The PDK used here is IHP SG13G2 with a modified .lib file: the timing, capacitance and power values were changed, while the .lef, .gds and wire RC files are unchanged. All results below are for the modified .lib, and differ from what the original PDK gives.

$ cat src/rtl/parking_pkg.sv
// parking_pkg
//   Shared definitions for the parking meter blocks.
//   - ps_state_t  : state encoding of the pulse stretcher FSM
//   - DEF_*       : default timing constants used by the meter's top level
//   - max2        : small constant helper for sizing counters
package parking_pkg;

  typedef enum logic [1:0] {
    PS_IDLE = 2'd0,
    PS_ON   = 2'd1,
    PS_GAP  = 2'd2
  } ps_state_t;

  localparam int DEF_ON_CYCLES  = 4;
  localparam int DEF_GAP_CYCLES = 2;
  localparam int DEF_PEND_W     = 3;

  function automatic int max2(input int a, input int b);
    return (a > b) ? a : b;
  endfunction

endpackage

$ cat src/rtl/pulse_stretcher.sv
// pulse_stretcher
//   Turns single-cycle request pulses into ON windows of ON_CYCLES clocks,
//   each followed by a forced low gap of GAP_CYCLES clocks. Requests that
//   arrive while a window is running are counted and replayed in order; once
//   the pending counter is full, further requests are dropped and flagged.
//
// Parameters
//   ON_CYCLES  : length of each high window (>= 1)
//   GAP_CYCLES : forced low gap after each window (>= 1)
//   PEND_W     : width of the pending counter (queue depth 2^PEND_W - 1)
//
// Ports
//   clk       in   single clock, rising edge
//   rst       in   synchronous active-high reset
//   pulse_in  in   request strobe, one request per high cycle
//   level_out out  high during ON windows
//   busy      out  high whenever the FSM is not idle
//   pending   out  queued requests not yet started
//   overflow  out  one-cycle strobe when a request is dropped
module pulse_stretcher
  import parking_pkg::*;
#(
  parameter int ON_CYCLES  = DEF_ON_CYCLES,
  parameter int GAP_CYCLES = DEF_GAP_CYCLES,
  parameter int PEND_W     = DEF_PEND_W
) (
  input  logic              clk,
  input  logic              rst,
  input  logic              pulse_in,
  output logic              level_out,
  output logic              busy,
  output logic [PEND_W-1:0] pending,
  output logic              overflow
);

  localparam int CNT_W = $clog2(max2(ON_CYCLES, GAP_CYCLES)) + 1;

  localparam logic [CNT_W-1:0]  ON_LOAD  = CNT_W'(ON_CYCLES);
  localparam logic [CNT_W-1:0]  GAP_LOAD = CNT_W'(GAP_CYCLES);
  localparam logic [CNT_W-1:0]  CNT_ONE  = CNT_W'(1);
  localparam logic [PEND_W-1:0] PEND_MAX = '1;
  localparam logic [PEND_W-1:0] PEND_ONE = PEND_W'(1);

  ps_state_t         state;
  ps_state_t         state_next;
  logic [CNT_W-1:0]  cnt;
  logic [CNT_W-1:0]  cnt_next;
  logic [PEND_W-1:0] pending_next;

  logic start_eval;
  logic start;
  logic queued;
  logic enq;
  logic deq;
  logic drop;

  // Next-state and timer. A start decision is taken either from IDLE or on
  // the last GAP cycle, so back-to-back windows run without an idle cycle.
  always_comb begin
    state_next = state;
    cnt_next   = cnt;
    start_eval = 1'b0;

    case (state)
      PS_IDLE: begin
        start_eval = 1'b1;
      end
      PS_ON: begin
        if (cnt == CNT_ONE) begin
          state_next = PS_GAP;
          cnt_next   = GAP_LOAD;
        end else begin
          cnt_next = cnt - CNT_ONE;
        end
      end
      PS_GAP: begin
        if (cnt == CNT_ONE) begin
          start_eval = 1'b1;
        end else begin
          cnt_next = cnt - CNT_ONE;
        end
      end
      default: begin
        state_next = PS_IDLE;
        cnt_next   = '0;
      end
    endcase

    queued = (pending != '0);
    start  = start_eval && (pulse_in || queued);

    if (start_eval) begin
      if (start) begin
        state_next = PS_ON;
        cnt_next   = ON_LOAD;
      end else begin
        state_next = PS_IDLE;
        cnt_next   = '0;
      end
    end
  end

  // Pending queue bookkeeping. A start with a non-empty queue serves the
  // oldest queued request, so a pulse in that same cycle must be queued;
  // only a start from an empty queue consumes the pulse directly.
  always_comb begin
    deq  = start && queued;
    enq  = pulse_in && !(start && !queued);
    drop = enq && !deq && (pending == PEND_MAX);

    pending_next = pending;
    case ({enq, deq})
      2'b10:   pending_next = drop ? pending : pending + PEND_ONE;
      2'b01:   pending_next = pending - PEND_ONE;
      default: pending_next = pending;
    endcase
  end

  // Outputs are registered from the next-state decode so they line up with
  // the state they describe and never depend combinationally on pulse_in.
  always_ff @(posedge clk) begin
    if (rst) begin
      state     <= PS_IDLE;
      cnt       <= '0;
      pending   <= '0;
      level_out <= 1'b0;
      busy      <= 1'b0;
      overflow  <= 1'b0;
    end else begin
      state     <= state_next;
      cnt       <= cnt_next;
      pending   <= pending_next;
      level_out <= (state_next == PS_ON);
      busy      <= (state_next != PS_IDLE);
      overflow  <= drop;
    end
  end

endmodule

$ cat config.mk
export PLATFORM = ihp-sg13g2
export DESIGN_NAME = pulse_stretcher
export DESIGN_NICKNAME = d
export VERILOG_FILES = /design/src/rtl/parking_pkg.sv /design/src/rtl/pulse_stretcher.sv
export SDC_FILE = /design/constraint.sdc
export NUM_CORES = 1
export LEC_CHECK = 0
export ABC_AREA = 1
export BUFFER_PORTS_ARGS = -buffer_cell sg13g2_buf_4
export CORE_AREA = 22 22 85 88
export CTS_CLUSTER_DIAMETER = 80
export CTS_CLUSTER_SIZE = 4
export DETAILED_ROUTE_END_ITERATION = 10
export DIE_AREA = 0 0 107 110
export GPL_ROUTABILITY_DRIVEN = 0
export LIB_FILES = /design/modified/sg13g2_stdcell_typ_1p20V_25C.lib
export PLACE_DENSITY = 0.42
export REMOVE_ABC_BUFFERS = 1
export SLEW_MARGIN = 10
export SYNTH_ARGS = -nofsm -noshare
export SYNTH_HDL_FRONTEND = slang
export SYNTH_SLANG_ARGS = --single-unit
$ cat constraint.sdc
create_clock -name clk -period 0.9 [get_ports clk]
set_clock_uncertainty 0.1 [all_clocks]
set_input_delay 0.18 -clock clk [delete_from_list [all_inputs] [get_ports clk]]
set_output_delay 0.18 -clock clk [all_outputs]
set_load 0.03 [all_outputs]
$ cat ihp-sg13g2_excerpts/config.mk
# Some lines of ihp-sg13g2/config.mk
# The design's config.mk overrides what is set with ?=.
export DONT_USE_CELLS += \
sg13g2_lgcp_1 \
sg13g2_sighold \
sg13g2_slgcp_1 \
sg13g2_dfrbp_2
export CORE_MARGIN ?= 17.5
export PLACE_DENSITY ?= 0.65
export MIN_ROUTING_LAYER    ?= Metal2
export MAX_ROUTING_LAYER    ?= Metal5
$ cat ihp-sg13g2_excerpts/tech.lef
# Some lines of ihp-sg13g2/lef/sg13g2_tech.lef
LAYER Metal2
  TYPE ROUTING ;
  DIRECTION VERTICAL ;
  PITCH 0.48 ;
  WIDTH 0.20 ;
END Metal2
LAYER Metal3
  TYPE ROUTING ;
  DIRECTION HORIZONTAL ;
  PITCH 0.42 ;
  WIDTH 0.20 ;
END Metal3
LAYER Metal4
  TYPE ROUTING ;
  DIRECTION VERTICAL ;
  PITCH 0.48 ;
  WIDTH 0.20 ;
END Metal4
LAYER Metal5
  TYPE ROUTING ;
  DIRECTION HORIZONTAL ;
  PITCH 0.42 ;
  WIDTH 0.20 ;
END Metal5
# Some lines of ihp-sg13g2/lef/sg13g2_stdcell.lef
SITE CoreSite
  CLASS CORE ;
  SIZE 0.48 BY 3.78 ;
END CoreSite
$ cat ihp-sg13g2_excerpts/setRC.tcl
# Some lines of ihp-sg13g2/setRC.tcl
# kohm/um and pF/um, for estimates until the routed wires are extracted.
set_layer_rc -layer Metal2 -resistance 2.53519E-03 -capacitance 1.69121E-04
set_layer_rc -layer Metal3 -resistance 1.54329E-03 -capacitance 1.82832E-04
set_layer_rc -layer Metal4 -resistance 6.31424E-04 -capacitance 1.66454E-04
set_layer_rc -layer Metal5 -resistance 6.84051E-04 -capacitance 8.57431E-05
set_wire_rc -signal -resistance 2.07259E-03 -capacitance 1.73072E-04
set_wire_rc -clock -resistance 2.48603E-03 -capacitance 1.44812E-04
$ cat ihp-sg13g2_excerpts/modified/cells.lib
/* modified .lib: these are not the original PDK's values */
/* An excerpt, not the whole library; the values are the modified ones that the flow read. Cells:
   for some kinds of gate, the type with the most total area after synthesis of the first run. It
   also covers part of the worst setup path after synthesis of the first run. Some of that path's
   arcs have their delay table, with only the index points near the path's slews and loads. Further
   tables are examples, with their first few index points only. Other cells, attributes and tables
   are omitted. */
/* /design/modified/sg13g2_stdcell_typ_1p20V_25C.lib (modified) */
library (sg13g2_stdcell_typ_1p20V_25C) {
  delay_model : table_lookup;
  capacitive_load_unit (1,pf);
  leakage_power_unit : "1pW";
  time_unit : "1ns";
  voltage_unit : "1V";
  nom_voltage : 1.2;
  power_lut_template (POWER_7x7ds1) {
    variable_1 : input_transition_time;
    variable_2 : total_output_net_capacitance;
  }
  lu_table_template (TIMING_DELAY_7x7ds1) {
    variable_1 : input_net_transition;
    variable_2 : total_output_net_capacitance;
  }
  power_lut_template (passive_POWER_7x1ds1) {
    variable_1 : input_transition_time;
  }
  cell (sg13g2_a21oi_2) {
    area : 14.5152;
    cell_leakage_power : 121.341;
    pin (Y) {
      direction : "output";
      function : "!((A1*A2)+B1)";
      timing () {
        related_pin : "A1";
        timing_sense : negative_unate;
        timing_type : combinational;
        cell_rise (TIMING_DELAY_7x7ds1) {
          index_1 ("0.0186, 0.0966");
          index_2 ("0.001, 0.0468");
          values ( \
            "0.0358589, 0.149957", \
            "0.0565302, 0.17715" \
          );
        }
      }
    }
    pin (A1) {
      direction : "input";
      capacitance : 0.00598743;
    }
    pin (A2) {
      direction : "input";
      capacitance : 0.00626269;
    }
    pin (B1) {
      direction : "input";
      capacitance : 0.00580931;
    }
  }
  cell (sg13g2_dfrbpq_1) {
    area : 48.9888;
    cell_leakage_power : 352.256;
    pin (Q) {
      direction : "output";
      function : "IQ";
      timing () {
        related_pin : "CLK";
        timing_sense : non_unate;
        timing_type : rising_edge;
        cell_rise (TIMING_DELAY_7x7ds1) {
          index_1 ("0.0186, 0.0966, 0.174");
          index_2 ("0.039, 0.0648");
          values ( \
            "0.211898, 0.269394", \
            "0.242507, 0.299717", \
            "0.262937, 0.320138" \
          );
        }
      }
    }
    pin (CLK) {
      direction : "input";
      capacitance : 0.0025758;
      internal_power () {
        rise_power (passive_POWER_7x1ds1) {
          index_1 ("0.0186, 0.0966");
          values ( \
            "0.00640714, 0.00618309" \
          );
        }
      }
    }
    pin (D) {
      direction : "input";
      capacitance : 0.00132025;
    }
    pin (RESET_B) {
      direction : "input";
      capacitance : 0.00473059;
    }
    ff (IQ,IQN) {
      clear : "RESET_B'";
      clocked_on : "CLK";
      next_state : "D";
    }
  }
  cell (sg13g2_inv_1) {
    area : 5.4432;
    cell_leakage_power : 39.062;
    pin (Y) {
      direction : "output";
      function : "!(A)";
      timing () {
        related_pin : "A";
        timing_sense : negative_unate;
        timing_type : combinational;
        cell_fall (TIMING_DELAY_7x7ds1) {
          index_1 ("0.0186, 0.0966");
          index_2 ("0.001, 0.0234");
          values ( \
            "0.0163047, 0.0591615", \
            "0.032541, 0.096637" \
          );
        }
      }
      internal_power () {
        related_pin : "A";
        rise_power (POWER_7x7ds1) {
          index_1 ("0.0186, 0.0966");
          index_2 ("0.001, 0.0234");
          values ( \
            "0.00144245, 0.0018549", \
            "0.00144202, 0.00162531" \
          );
        }
      }
    }
    pin (A) {
      direction : "input";
      capacitance : 0.00341227;
    }
  }
  cell (sg13g2_nand2_1) {
    area : 7.2576;
    cell_leakage_power : 31.6858;
    pin (Y) {
      direction : "output";
      function : "!(A*B)";
      timing () {
        related_pin : "A";
        timing_sense : negative_unate;
        timing_type : combinational;
        cell_rise (TIMING_DELAY_7x7ds1) {
          index_1 ("0.0186, 0.0966, 0.174");
          index_2 ("0.001, 0.0234");
          values ( \
            "0.0127221, 0.0486418", \
            "0.0244751, 0.0725273", \
            "0.0303404, 0.0914525" \
          );
        }
      }
      internal_power () {
        related_pin : "B";
        rise_power (POWER_7x7ds1) {
          index_1 ("0.0186, 0.0966");
          index_2 ("0.001, 0.0234");
          values ( \
            "0.00109335, 0.00117604", \
            "0.00100784, 0.00109974" \
          );
        }
      }
    }
    pin (A) {
      direction : "input";
      capacitance : 0.00349198;
    }
    pin (B) {
      direction : "input";
      capacitance : 0.00360353;
    }
  }
  cell (sg13g2_nand2b_1) {
    area : 9.072;
    pin (Y) {
      direction : "output";
      function : "!(!A_N*B)";
      timing () {
        related_pin : "B";
        timing_sense : negative_unate;
        timing_type : combinational;
        cell_fall (TIMING_DELAY_7x7ds1) {
          index_1 ("0.0186, 0.0966");
          index_2 ("0.001, 0.0234, 0.039");
          values ( \
            "0.021199, 0.0742034, 0.110019", \
            "0.0342547, 0.094061, 0.130394" \
          );
        }
      }
    }
    pin (A_N) {
      direction : "input";
      capacitance : 0.00271304;
    }
    pin (B) {
      direction : "input";
      capacitance : 0.0036607;
    }
  }
  cell (sg13g2_nand3_1) {
    area : 9.072;
    pin (Y) {
      direction : "output";
      function : "!(A*B*C)";
      timing () {
        related_pin : "A";
        timing_sense : negative_unate;
        timing_type : combinational;
        cell_rise (TIMING_DELAY_7x7ds1) {
          index_1 ("0.0186, 0.0966");
          index_2 ("0.001, 0.0234, 0.039");
          values ( \
            "0.0143464, 0.0500568, 0.0742706", \
            "0.0276048, 0.0741261, 0.0991183" \
          );
        }
      }
      timing () {
        related_pin : "B";
        timing_sense : negative_unate;
        timing_type : combinational;
        cell_fall (TIMING_DELAY_7x7ds1) {
          index_1 ("0.0186, 0.0966, 0.174");
          index_2 ("0.001, 0.0234");
          values ( \
            "0.0298563, 0.10564", \
            "0.0444085, 0.124916", \
            "0.0540047, 0.142582" \
          );
        }
      }
    }
    pin (A) {
      direction : "input";
      capacitance : 0.00348452;
    }
    pin (B) {
      direction : "input";
      capacitance : 0.00364148;
    }
    pin (C) {
      direction : "input";
      capacitance : 0.0036048;
    }
  }
  cell (sg13g2_nor2_1) {
    area : 7.2576;
    cell_leakage_power : 68.8265;
    pin (Y) {
      direction : "output";
      function : "!(A+B)";
    }
    pin (A) {
      direction : "input";
      capacitance : 0.00258458;
    }
    pin (B) {
      direction : "input";
      capacitance : 0.0024812;
    }
  }
  cell (sg13g2_nor2_2) {
    area : 10.8864;
    pin (Y) {
      direction : "output";
      function : "!(A+B)";
      timing () {
        related_pin : "A";
        timing_sense : negative_unate;
        timing_type : combinational;
        cell_rise (TIMING_DELAY_7x7ds1) {
          index_1 ("0.0186, 0.0966");
          index_2 ("0.001, 0.0234");
          values ( \
            "0.0315157, 0.0849624", \
            "0.0501825, 0.109518" \
          );
        }
      }
    }
    pin (A) {
      direction : "input";
      capacitance : 0.00493282;
    }
    pin (B) {
      direction : "input";
      capacitance : 0.00476367;
    }
  }
  cell (sg13g2_o21ai_1) {
    area : 9.072;
    cell_leakage_power : 108.91;
    pin (Y) {
      direction : "output";
      function : "!((A1+A2)*B1)";
      timing () {
        related_pin : "A1";
        timing_sense : negative_unate;
        timing_type : combinational;
        cell_rise (TIMING_DELAY_7x7ds1) {
          index_1 ("0.0186, 0.0966, 0.174");
          index_2 ("0.001, 0.0234, 0.039");
          values ( \
            "0.0661731, 0.221391, 0.327674", \
            "0.0943948, 0.253472, 0.360035", \
            "0.112745, 0.280927, 0.387881" \
          );
        }
      }
    }
    pin (A1) {
      direction : "input";
      capacitance : 0.00333783;
    }
    pin (A2) {
      direction : "input";
      capacitance : 0.00330719;
    }
    pin (B1) {
      direction : "input";
      capacitance : 0.00317753;
    }
  }
  cell (sg13g2_tiehi) {
    area : 7.2576;
    cell_leakage_power : 29.033;
    pin (L_HI) {
      direction : "output";
      function : "1";
    }
  }
  cell (sg13g2_xor2_1) {
    area : 14.5152;
    cell_leakage_power : 83.1677;
    pin (X) {
      direction : "output";
      function : "(A^B)";
      timing () {
        related_pin : "A";
        timing_sense : non_unate;
        timing_type : combinational;
        cell_rise (TIMING_DELAY_7x7ds1) {
          index_1 ("0.0186, 0.0966, 0.174");
          index_2 ("0.001, 0.0234");
          values ( \
            "0.0510918, 0.16588", \
            "0.0759855, 0.194677", \
            "0.0912195, 0.218918" \
          );
        }
      }
    }
    pin (A) {
      direction : "input";
      capacitance : 0.00723904;
    }
    pin (B) {
      direction : "input";
      capacitance : 0.00647087;
    }
  }
}
(results with the modified .lib)
# The excerpt's cells in the synthesized netlist of the first run
[synth_cells_by_type] lib_cell="dfrbpq_1" n=10 total_area_um2=489.9
[synth_cells_by_type] lib_cell="nand2_1" n=14 total_area_um2=101.6
[synth_cells_by_type] lib_cell="nand3_1" n=7 total_area_um2=63.5
[synth_cells_by_type] lib_cell="inv_1" n=9 total_area_um2=49.0
[synth_cells_by_type] lib_cell="nand2b_1" n=4 total_area_um2=36.3
[synth_cells_by_type] lib_cell="nor2_1" n=5 total_area_um2=36.3
[synth_cells_by_type] lib_cell="nor2_2" n=3 total_area_um2=32.7
[synth_cells_by_type] lib_cell="a21oi_2" n=2 total_area_um2=29.0
[synth_cells_by_type] lib_cell="o21ai_1" n=3 total_area_um2=27.2
[synth_cells_by_type] lib_cell="xor2_1" n=1 total_area_um2=14.5
[synth_cells_by_type] lib_cell="tiehi" n=1 total_area_um2=7.3
[synth_cells_by_type] lib_cell="other types (7)" n=13 total_area_um2=127.0
[synth_cells_by_type] lib_cell="total" n=72 total_area_um2=1014.2

# Worst setup path after synthesis of the first run, arc by arc
# No wires, ideal clock.
[synth_path_start] kind="flip-flop to flip-flop" launch_clk_at_ns=0.0000
[synth_arcs] lib_cell="dfrbpq_1" arc="CLK -> Q" edge_in_out="rise -> rise" in_slew_ns=0.0000 load_pF=0.0449 cell_delay_ns=0.2177 t_out_ns=0.2177
[synth_arcs] lib_cell="nor2_2" arc="A -> Y" edge_in_out="rise -> fall" in_slew_ns=0.1514 load_pF=0.0095 cell_delay_ns=0.0632 t_out_ns=0.2809
[synth_arcs] lib_cell="nand2_1" arc="A -> Y" edge_in_out="fall -> rise" in_slew_ns=0.0408 load_pF=0.0073 cell_delay_ns=0.0271 t_out_ns=0.3080
[synth_arcs] lib_cell="nand2b_1" arc="B -> Y" edge_in_out="rise -> fall" in_slew_ns=0.0252 load_pF=0.0050 cell_delay_ns=0.0318 t_out_ns=0.3398
[synth_arcs] lib_cell="nor2_2" arc="A -> Y" edge_in_out="fall -> rise" in_slew_ns=0.0246 load_pF=0.0168 cell_delay_ns=0.0709 t_out_ns=0.4107
[synth_arcs] lib_cell="inv_2" arc="A -> Y" edge_in_out="rise -> fall" in_slew_ns=0.0702 load_pF=0.0138 cell_delay_ns=0.0402 t_out_ns=0.4510
[synth_arcs] lib_cell="nand3_1" arc="A -> Y" edge_in_out="fall -> rise" in_slew_ns=0.0293 load_pF=0.0038 cell_delay_ns=0.0208 t_out_ns=0.4717
[synth_arcs] lib_cell="nand3_1" arc="B -> Y" edge_in_out="rise -> fall" in_slew_ns=0.0291 load_pF=0.0034 cell_delay_ns=0.0402 t_out_ns=0.5119
[synth_arcs] lib_cell="nand2_1" arc="A -> Y" edge_in_out="fall -> rise" in_slew_ns=0.0304 load_pF=0.0035 cell_delay_ns=0.0187 t_out_ns=0.5305
[synth_arcs] lib_cell="inv_1" arc="A -> Y" edge_in_out="rise -> fall" in_slew_ns=0.0183 load_pF=0.0013 cell_delay_ns=0.0169 t_out_ns=0.5474
[synth_path_end] arrival_time_ns=0.5474 required_time_ns=0.7089 slack_ns=0.1615

(results with the modified .lib)
==> summary.md, run 1 <==
| Metric | Value |
|---|---|
| Critical Path Start Type | `register` |
| Critical path cell sequence | `nor2_2 > nand2_2 > nand2_2 > nand2_2 > nand3_1 > inv_1 > nand2_1 > nand3_1 > nand2_1 > nor2b_1` |
| Mapped cell area | `1014 um^2` |
| WL/cell | `around 17 um` |
| Full die area | `about 12,000 um^2` |
| CORE AREA | `about 4000 um^2` |
| # Max-Cap Violations | `0` |
| Post_cts resized | `0` |
| Final Hold Vio Count | `0` |
| Critical path class | `reg2reg` |
| Most used DFF post-synth | `dfrbpq_1` |
| First-pass GRT wire length | `2584 um` |
| Skew-Pair Late Insertion Delay | `between 0.1 and 0.15 ns` |
| DRT antenna net count | `0` |
| Distinct cell type count of the synthesized netlist | `18` |
| Synth area leaders | `dfrbpq_1 (48%), nand2_1 (10%), nand3_1 (6.3%), inv_1 (4.8%), nand2b_1 (3.6%)` |
| Final WL | `1541 um` |
| Post-synthesis sequential area ratio | `0.4830` |
| Port Buffers | `8` |
| Antenna violations before repair | `0` |
| Avg Inst Size Synth | `14.09 um^2` |
| Yosys top cell area share | `0.4830` |
| Initial Utilization | `0.2510` |
| Grt ovf | `0` |
| # IOs | `9` |
| FILL cells | `289` |
| Post-DP HPWL | `about 1300 um` |
| Pwr dens | `1071 nW/um^2` |
| Worst slew margin | `0.9423` |
| Slew Viols, Final | `0` |
| Sink Count | `10` |
| Vias per inst | `4.750` |
| CTS Hold Buffers Added | `0` |
| Status | `complete, no violations` |
| # DRC | `0` |
| Final Critical Period | `0.7600 ns` |
| CTS tree | `done` |
| Initial DRC count | `17` |
| Cts bufs inserted | `3` |
| Pre-Repair DR Iteration Count | `3` |
| Max VDD drop | `10.62 mV` |
| Cell with the most instances after synthesis | `nand2_1` |
| Layout cell share with drive strength beyond 1 | `0.2609` |
| Worst slew pin tran | `0.1447 ns` |
| Clock Tree Buf Depth | `2` |
| Max-fanout violation count | `0` |
| Synth Register Bits | `10` |
| Critical path data required time | `0.84 ns` |
| Clock transition at path regs | `0.05 ns` |
| Setup TNS | `0 ns` |
| Post-layout nets | `between 90 and 100` |
| Row count | `17` |
| Post-CTS Setup Inserts | `0` |
| P&R area growth vs syn | `20.57%` |
| Cell taking the most area after synthesis | `dfrbpq_1` |
| Max incr delay on CP | `0.17 ns` |
| Yosys Warn Count | `1` |
| Final setup fails | `0` |
| Die width | `107 um` |
| Number of diodes | `0` |
| Vias | `437` |
| Vias in the first global route | `roughly 460` |
| Gate Count Post-Synth | `72` |
| Worst path slowest cell | `dfrbpq_1` |
| Area after DPL | `1196 um^2` |
| P_leak | `89.58 nW` |
| CP most frequent cell | `nand2_2` |
| Post-synth top cells | `nand2_1 (14), dfrbpq_1 (10), inv_1 (9), nand3_1 (7), nor2_1 (5)` |
| Root Buffer | `buf_2` |
| Overall global routing resource usage | `0.02094` |
| H-tree depth | `1` |
| Taps Inserted | `0` |
| DIE HEIGHT | `110 um` |
| Critical Path AT | `about 0.7 ns` |
| Max FO, Critical Path | `4` |
| Largest net degree at the start of global routing | `6` |
| Tcrit/Tclk final | `0.8444` |
| RSZ-0062 raised after global routing | `no` |
| CP Capture Type | `register` |
| F_max | `1.316 GHz` |
| Final instance area | `1223 um^2` |
| Worst Hold Class | `in2reg` |
-- worst max-delay path, delay by kind of cell, from the launching register on --
| family | cells | cell delay [ns] |
|---|---|---|
| simple gates | 9 | 0.33 |
| flops | 1 | 0.17 |
| buf+inv | 1 | 0.06 |
-- logic make-up (layout without fill, tap and decap cells) --
family | Yosys count | in the layout | share of synthesized area
and+or+nand+nor | 40 | 40 | 0.3417
buffers and inverters | 13 | 24 | 0.07692
DFF | 10 | 10 | 0.4830
AOI/OAI and AO/OA | 7 | 7 | 0.07692
other | 1 | 10 | 0.007156
xor gates and xnor gates | 1 | 1 | 0.01431
-- layout make-up --
| type | instances | area [um^2] | area share |
|---|---|---|---|
| Timing Repair Buffer | 8 | 116.1 | 0.09496 |
| Tie cell | 10 | 72.58 | 0.05935 |
| Sequential cell | 10 | 489.9 | 0.4006 |
| Clock buffer | 3 | 27.22 | 0.02226 |
| Multi-Input combinational cell | 48 | 439.1 | 0.3590 |
| Inverter | 13 | 78.02 | 0.06380 |
-- flip-flops by register name, indices dropped and copies added (netlist names) --
name       cells
cnt            3
level_out      1
busy           1
state          1
pending        3
overflow       1
-- path summary, 6_finish.rpt --
path              startpoint          to  slack (ns)  depth (start not counted)
hold / removal           rst  pending[0]        0.06                          2
setup reg to reg      cnt[2]  pending[2]        0.14                         10
hold reg to reg       cnt[0]      cnt[0]        0.16                          1
setup / recovery      cnt[2]  pending[2]        0.14                         10
-- placed cells by master (no fill, tap or decap) --
cell type,synthesis,final
inv_1,9,9
buf_4,0,8
nand2b_2,1,1
nand4_1,1,1
xor2_1,1,1
nor2_1,5,5
inv_2,4,4
nor2b_1,2,2
nand3_1,7,7
a21oi_1,1,1
o21ai_1,3,3
buf_2,0,3
nand2_2,3,3
a21o_1,1,1
dfrbpq_1,10,10
tiehi,1,10
a21oi_2,2,2
nand2b_1,4,4
nand2_1,14,14
nor2_2,3,3
-- routing by layer --
layer | wire length (um) | track usage
Metal2 | 833 | 0.05188
Metal3 | 708 | 0.03376
Metal4 | 0 | 0
Metal5 | 0 | 0
-- stage by stage --
stage | total power, mW | util | setup WS [ns] | instances | hold slack [ns]
finish | 1.310 | 0.3026 | 0.1400 | 92 | 0.06326
global route | 1.435 | 0.3026 | 0.07665 | 92 | 0.05574
CTS | 1.332 | 0.3026 | 0.1313 | 92 | 0.06219
detailed placement | 1.187 | 0.2959 | 0.1481 | 89 | 0.1551
global placement | 1.190 | 0.2959 | 0.1597 | 89 | 0.1497
floorplan | 1.001 | - | 0.1615 | 81 | 0.1201
-- power by group --
part,internal [mW],switching [mW],total [mW]
Sequential,0.469,0.0915,0.560
Clock,0.0491,0.0878,0.137
Combinational,0.207,0.406,0.613
Total,0.725,0.585,1.31
(Power assumes the default switching activity.)
==> run 2: changes to the inputs <==
==> constraint.sdc (replaced) <==
create_clock -name clk -period 0.8 [get_ports clk]
set_clock_uncertainty 0.1 [all_clocks]
set_input_delay 0.16 -clock clk [delete_from_list [all_inputs] [get_ports clk]]
set_output_delay 0.16 -clock clk [all_outputs]
set_load 0.03 [all_outputs]
(results with the modified .lib)
==> run 2 against run 1 <==
Sequential power is 12% higher; core utilization is 0.36 points higher; largest power group unchanged; register-to-register slack worse by 0.08 ns; wire length is 1.4% higher; count of clock-buffer cells in the layout stayed put; highest routed layer is now Metal4; cell count is 1.1% higher; clock power is 15% higher; sequential cell count stayed put; design area is 1.2% higher; die area stayed put; global-route usage is 0.054 points higher.
==> summary.md, run 2 (synthesis results as in run 1) <==
| Metric | Value |
|---|---|
| Worst slack, placed | `0.06552 ns (-0.08257 ns)` |
| Root Buffer | `buf_2` |
| Skew-Pair Late Insertion Delay | `0.13 ns (about the same)` |
| Tcrit/Tclk final | `0.9370` |
| Taps Inserted | `0 (unchanged)` |
| H-tree depth | `1 (unchanged)` |
| Critical Path Start Type | `register` |
| Max VDD drop | `8.690 mV (-18%)` |
| Pre-Repair DR Iteration Count | `4 (+1)` |
| Cts bufs inserted | `3 (unchanged)` |
| CTS Hold Buffers Added | `0 (unchanged)` |
| Worst path depth | `2 (-8)` |
| Max incr delay on CP | `0.16 ns (about the same)` |
| Critical path data required time | `0.54 ns (-0.30 ns)` |
| Number of diodes | `0 (unchanged)` |
| Critical path cell sequence | `buf_1 > buf_4` |
| Pwr dens | `1203 nW/um^2 (+12%)` |
| Critical Path AT | `0.49 ns (-0.21 ns)` |
| Post_cts resized | `0 (unchanged)` |
| DIE HEIGHT | `110 um (unchanged)` |
| Clock transition at path regs | `0.05 ns (about the same)` |
| Delay-heaviest family, CP | `buffers and inverters` |
| Launching point of the worst reg2reg path | `cnt[2]` |
| Most frequent cells in the layout | `nand2_1 (14), tiehi (10), inv_1 (9)` |
| Antenna violations before repair | `0 (unchanged)` |
| FILL cells | `301 (+4.2%)` |
| First-pass GRT wire length | `2671 um (+3.4%)` |
| Initial Utilization | `0.2510 (unchanged)` |
| Final setup fails | `0 (unchanged)` |
| P_leak | `88.47 nW (-1.2%)` |
| Initial DRC count | `18 (+1)` |
| DRT antenna net count | `0 (unchanged)` |
| Worst Hold End | `pending[0]` |
| Full die area | `11,770 um^2 (unchanged)` |
| Most common cell after layout, fill and taps aside | `nand2_1` |
| # IOs | `9 (unchanged)` |
| Port Buffers | `8 (unchanged)` |
| Critical path class | `reg2out` |
| Post-DP HPWL | `1290 um (about the same)` |
| # Max-Cap Violations | `0 (unchanged)` |
| WL/cell | `16.80 um (+0.27%)` |
| CORE AREA | `4041 um^2 (unchanged)` |
| Reg2reg end | `pending[1]` |
| R2R depth | `10 (unchanged)` |
| Status | `complete, no violations` |
| Crit path buf inv count | `2 (+1)` |
| Vias in the first global route | `477 (+4.8%)` |
| Worst path slowest cell | `dfrbpq_1` |
| Area after DPL | `1203 um^2 (+0.61%)` |
| Row count | `17 (unchanged)` |
| Vias | `439 (+0.46%)` |
| CP Capture Type | `output port` |
| # DRC | `0 (unchanged)` |
| RSZ-0062 raised after global routing | `no` |
| Worst slew margin | `0.9444 (+0.002097)` |
| Final WL | `1562 um (+1.4%)` |
| Vias per inst | `4.720 (-0.62%)` |
| Sink Count | `10 (unchanged)` |
| Regs by FF count | `cnt (3), pending (3)` |
| Max FO, Critical Path | `4 (unchanged)` |
| Max-fanout violation count | `0 (unchanged)` |
| Reg2Reg Setup Slack | `0.06 ns (-0.08 ns)` |
| Worst slew pin tran | `0.1394 ns (-0.005258 ns)` |
| CTS tree | `done` |
| WHS | `0.04430 ns (-0.01896 ns)` |
| Die width | `107 um (unchanged)` |
| Slew Viols, Final | `0 (unchanged)` |
| Post-CTS Setup Inserts | `0 (unchanged)` |
| Clock Tree Buf Depth | `2 (unchanged)` |
| Hold Path Cell Cnt | `2 (unchanged)` |
| Final instance area | `1237 um^2 (+1.2%)` |
| Setup ws final | `0.05041 ns (-0.08962 ns)` |
| Grt ovf | `0 (unchanged)` |
| Final Hold Vio Count | `0 (unchanged)` |
| Final Critical Period | `roughly 0.75 ns` |
| Total power | `1.489 mW (+14%)` |
| Worst Hold Class | `in2reg` |
| Setup TNS | `0 ns (unchanged)` |
| Layout cell share with drive strength beyond 1 | `0.3011 (+0.04021)` |
| Overall global routing resource usage | `0.02148 (+0.0005391)` |
| P&R area growth vs syn | `22.00%` |
| Hold_sp | `rst` |
| Post-layout nets | `98 (+1.0%)` |
| Largest net degree at the start of global routing | `6 (unchanged)` |
| F_max | `approximately 1.3 GHz` |
[run 2: metrics by stage]
step,util,instances
2_1_floorplan,-,81
5_1_grt,0.3062,93
3_3_place_gp,0.2977,90
6_report,0.3062,93
3_5_place_dp,0.2977,90
4_1_cts,0.3044,93
[run 2: how the worst max path moves through the flow]
stage                    start    endpoint
floorplan           pending[0]  pending[1]
global placement        cnt[2]  pending[2]
detailed placement      cnt[2]  pending[2]
CTS                  level_out   level_out
global route            cnt[1]  pending[1]
finish               level_out   level_out
[run 2: final cells by class]
| class | instances | area, um^2 | area share |
|---|---|---|---|
| Sequential cell | 10 | 497.1 | 0.4018 |
| Timing Repair Buffer | 9 | 123.4 | 0.09971 |
| Inverter | 13 | 78.02 | 0.06305 |
| Tie cell | 10 | 72.58 | 0.05865 |
| Clock buffer | 3 | 27.22 | 0.02199 |
| Multi-Input combinational cell | 48 | 439.1 | 0.3548 |
[run 2: power breakdown]
part           internal (mW)  total, mW  switching [mW]
Sequential             0.536      0.626          0.0900
Clock                 0.0553      0.158           0.103
Combinational          0.238      0.705           0.468
[run 2: routing by layer]
| metal | track usage | wire, um | vias up |
|---|---|---|---|
| Metal1 | - | - | 263 |
| Metal2 | 0.05188 | 860 | 174 |
| Metal3 | 0.03567 | 681 | 2 |
| Metal4 | 0 | 20 | 0 |
| Metal5 | 0 | 0 | - |
==> run 3: changes to the inputs <==
--- a/config.mk
+++ b/config.mk
@@ -9,10 +9,12 @@
 export BUFFER_PORTS_ARGS = -buffer_cell sg13g2_buf_4
 export CORE_AREA = 22 22 85 88
 export CTS_CLUSTER_DIAMETER = 80
-export CTS_CLUSTER_SIZE = 4
+export CTS_CLUSTER_SIZE = 5
 export DETAILED_ROUTE_END_ITERATION = 10
 export DIE_AREA = 0 0 107 110
 export GPL_ROUTABILITY_DRIVEN = 0
+export GPL_TIMING_DRIVEN = 0
+export HOLD_SLACK_MARGIN = 0.06
 export LIB_FILES = /design/modified/sg13g2_stdcell_typ_1p20V_25C.lib
 export PLACE_DENSITY = 0.42
 export REMOVE_ABC_BUFFERS = 1
(results with the modified .lib)
==> run 3 against run 2 <==
Register-to-register slack is essentially flat; critical endpoint is now pending[1]; count of clock-buffer cells in the layout is the same; core utilization grew 0.99 points; global-route usage is essentially flat.
==> summary.md, run 3 (synthesis results as in run 1) <==
| Metric | Value |
|---|---|
| Max VDD drop | `6.202 mV (-29%)` |
| # IOs | `9 (unchanged)` |
| Pwr dens | `1180 nW/um^2 (-1.9%)` |
| CP Capture Type | `register` |
| Final setup fails | `0 (unchanged)` |
| R2R depth | `10 (unchanged)` |
| Regs by FF count | `cnt (3), pending (3)` |
| Crit path capture | `pending[1]` |
| Taps Inserted | `0 (unchanged)` |
| Number of diodes | `0 (unchanged)` |
| Most frequent cells in the layout | `nand2_1 (14), tiehi (10), inv_1 (9)` |
| Critical Path AT | `0.70 ns (+0.21 ns)` |
| Vias per inst | `4.750 (+0.63%)` |
| DRT antenna net count | `0 (unchanged)` |
| Slew Viols, Final | `0 (unchanged)` |
| Critical path class | `reg2reg` |
| Port Buffers | `8 (unchanged)` |
| Max-fanout violation count | `0 (unchanged)` |
| Max FO, Critical Path | `4 (unchanged)` |
| RSZ-0062 raised after global routing | `no` |
| Overall global routing resource usage | `0.02174 (+0.0002696)` |
| Skew-Pair Late Insertion Delay | `0.13 ns (about the same)` |
| Sink Count | `10 (unchanged)` |
| Vias | `456 (+3.9%)` |
| P&R area growth vs syn | `25.94%` |
| Final Instance Count excl. Fillers | `96 (+3.2%)` |
| Clock transition at path regs | `0.05 ns (about the same)` |
| Grt ovf | `0 (unchanged)` |
| Post-layout nets | `101 (+3.1%)` |
| Reg2Reg Setup Slack | `0.06 ns (about the same)` |
| CORE AREA | `4041 um^2 (unchanged)` |
| Antenna violations before repair | `0 (unchanged)` |
| Critical Path Start Type | `register` |
| Clock Tree Buf Depth | `2 (unchanged)` |
| Most common cell after layout, fill and taps aside | `nand2_1` |
| Post-DP HPWL | `1298 um (+0.64%)` |
| Die width | `107 um (unchanged)` |
| Vias in the first global route | `469 (-1.7%)` |
| Pre-Repair DR Iteration Count | `2 (-2)` |
| Critical path data required time | `0.75 ns (+0.21 ns)` |
| Worst slew pin tran | `0.1116 ns (-0.02778 ns)` |
| Tcrit/Tclk final | `0.9310 (-0.005993)` |
| Layout cell share with drive strength beyond 1 | `0.2917 (-0.009409)` |
| Cts bufs inserted | `3 (unchanged)` |
| Initial Utilization | `0.2510 (unchanged)` |
| F_max | `1.343 GHz (+0.64%)` |
| Final WL | `1657 um (+6.1%)` |
| Worst slew margin | `0.9555 (+0.01108)` |
| Worst Hold Class | `in2reg` |
| Launching point of the worst reg2reg path | `cnt[2]` |
| Final Critical Period | `0.7448 ns (-0.004795 ns)` |
| Full die area | `11,770 um^2 (unchanged)` |
| WL/cell | `17.26 um (+2.8%)` |
| # Max-Cap Violations | `0 (unchanged)` |
| Reg2reg end | `pending[1]` |
| Largest net degree at the start of global routing | `6 (unchanged)` |
| # DRC | `0 (unchanged)` |
| Row count | `17 (unchanged)` |
| Worst setup startpoint | `cnt[2]` |
| Placed Cells | `89 (-1.1%)` |
| First-pass GRT wire length | `2714 um (+1.6%)` |
| H-tree depth | `1 (unchanged)` |
| Setup TNS | `0 ns (unchanged)` |
| Final Core Density | `0.3161 (+0.009878)` |
| Status | `complete, no violations` |
| Root Buffer | `buf_2` |
| Final Hold Vio Count | `0 (unchanged)` |
| CTS tree | `done` |
| Initial DRC count | `16 (-2)` |
| P_leak | `88.01 nW (-0.52%)` |
| DIE HEIGHT | `110 um (unchanged)` |
## run 3: cell types whose count changed in the layout (fill, tap and decap cells not counted), sizes merged
cell / before / now
dlygate4sd3: 0 / 2
buf: 12 / 13
## run 3: what timing repair did
item	in CTS	in global routing
hold buffers	2	0
setup buffers	0	2
resized for setup	0	2
endpoints found under the hold margin	4	0
endpoints found under the setup margin	0	3
## run 3: worst min path at each step
stage                       from    endpoint  slack (ns)  depth (start not counted)
final                        rst      cnt[1]        0.08                          3
after global routing         rst      cnt[1]        0.08                          3
after CTS                    rst      cnt[1]        0.08                          3
after detailed placement  cnt[0]      cnt[0]        0.15                          1
after global placement    cnt[0]      cnt[0]        0.15                          1
after floorplan              rst  pending[0]        0.10                          1
## run 3: layout make-up
class / count / area [um^2]
clock buffers: 3 / 27.22
fillers: 287 / 2763
inverters: 13 / 78.02
multi-input cells: 48 / 439.1
flip-flops and latches: 10 / 493.5
tie cells: 10 / 72.58
repair buffers: 12 / 166.9
## run 3: worst max-delay path, stage by stage, from the launching register on
cell and delay [ns]:
dfrbpq_2 0.16, nor2_2 0.06, nand2_2 0.04, nand2_2 0.02, nand2_2 0.04, nor2_2 0.09, inv_2 0.05, nand3_1 0.02
nand3_1 0.04, nand2_1 0.02, inv_1 0.02
## run 3: report_power, final
part           switching, mW  internal, mW
registers              0.103         0.532
clock network         0.0968        0.0552
logic                  0.467         0.253
total                  0.668         0.840
## run 3: metrics by stage
stage                     cell area [um^2]  setup slack [ns]  hold slack [ns]  power (mW)
after floorplan                       1080           0.06150           0.1001       1.126
after global placement                1196           0.04733           0.1507       1.334
after detailed placement              1196           0.05181           0.1527       1.341
after CTS                             1256           0.03204          0.07648       1.507
after global routing                  1277         0.0007292          0.07693       1.636
final                                 1277           0.05521          0.08380       1.508
## run 3: per-layer routing
metal | wire length [um] | vias up | global-route usage
Metal1 | - | 267 | -
Metal4 | 21 | 0 | 0
Metal3 | 736 | 2 | 0.03599
Metal5 | 0 | - | 0
Metal2 | 899 | 187 | 0.05270
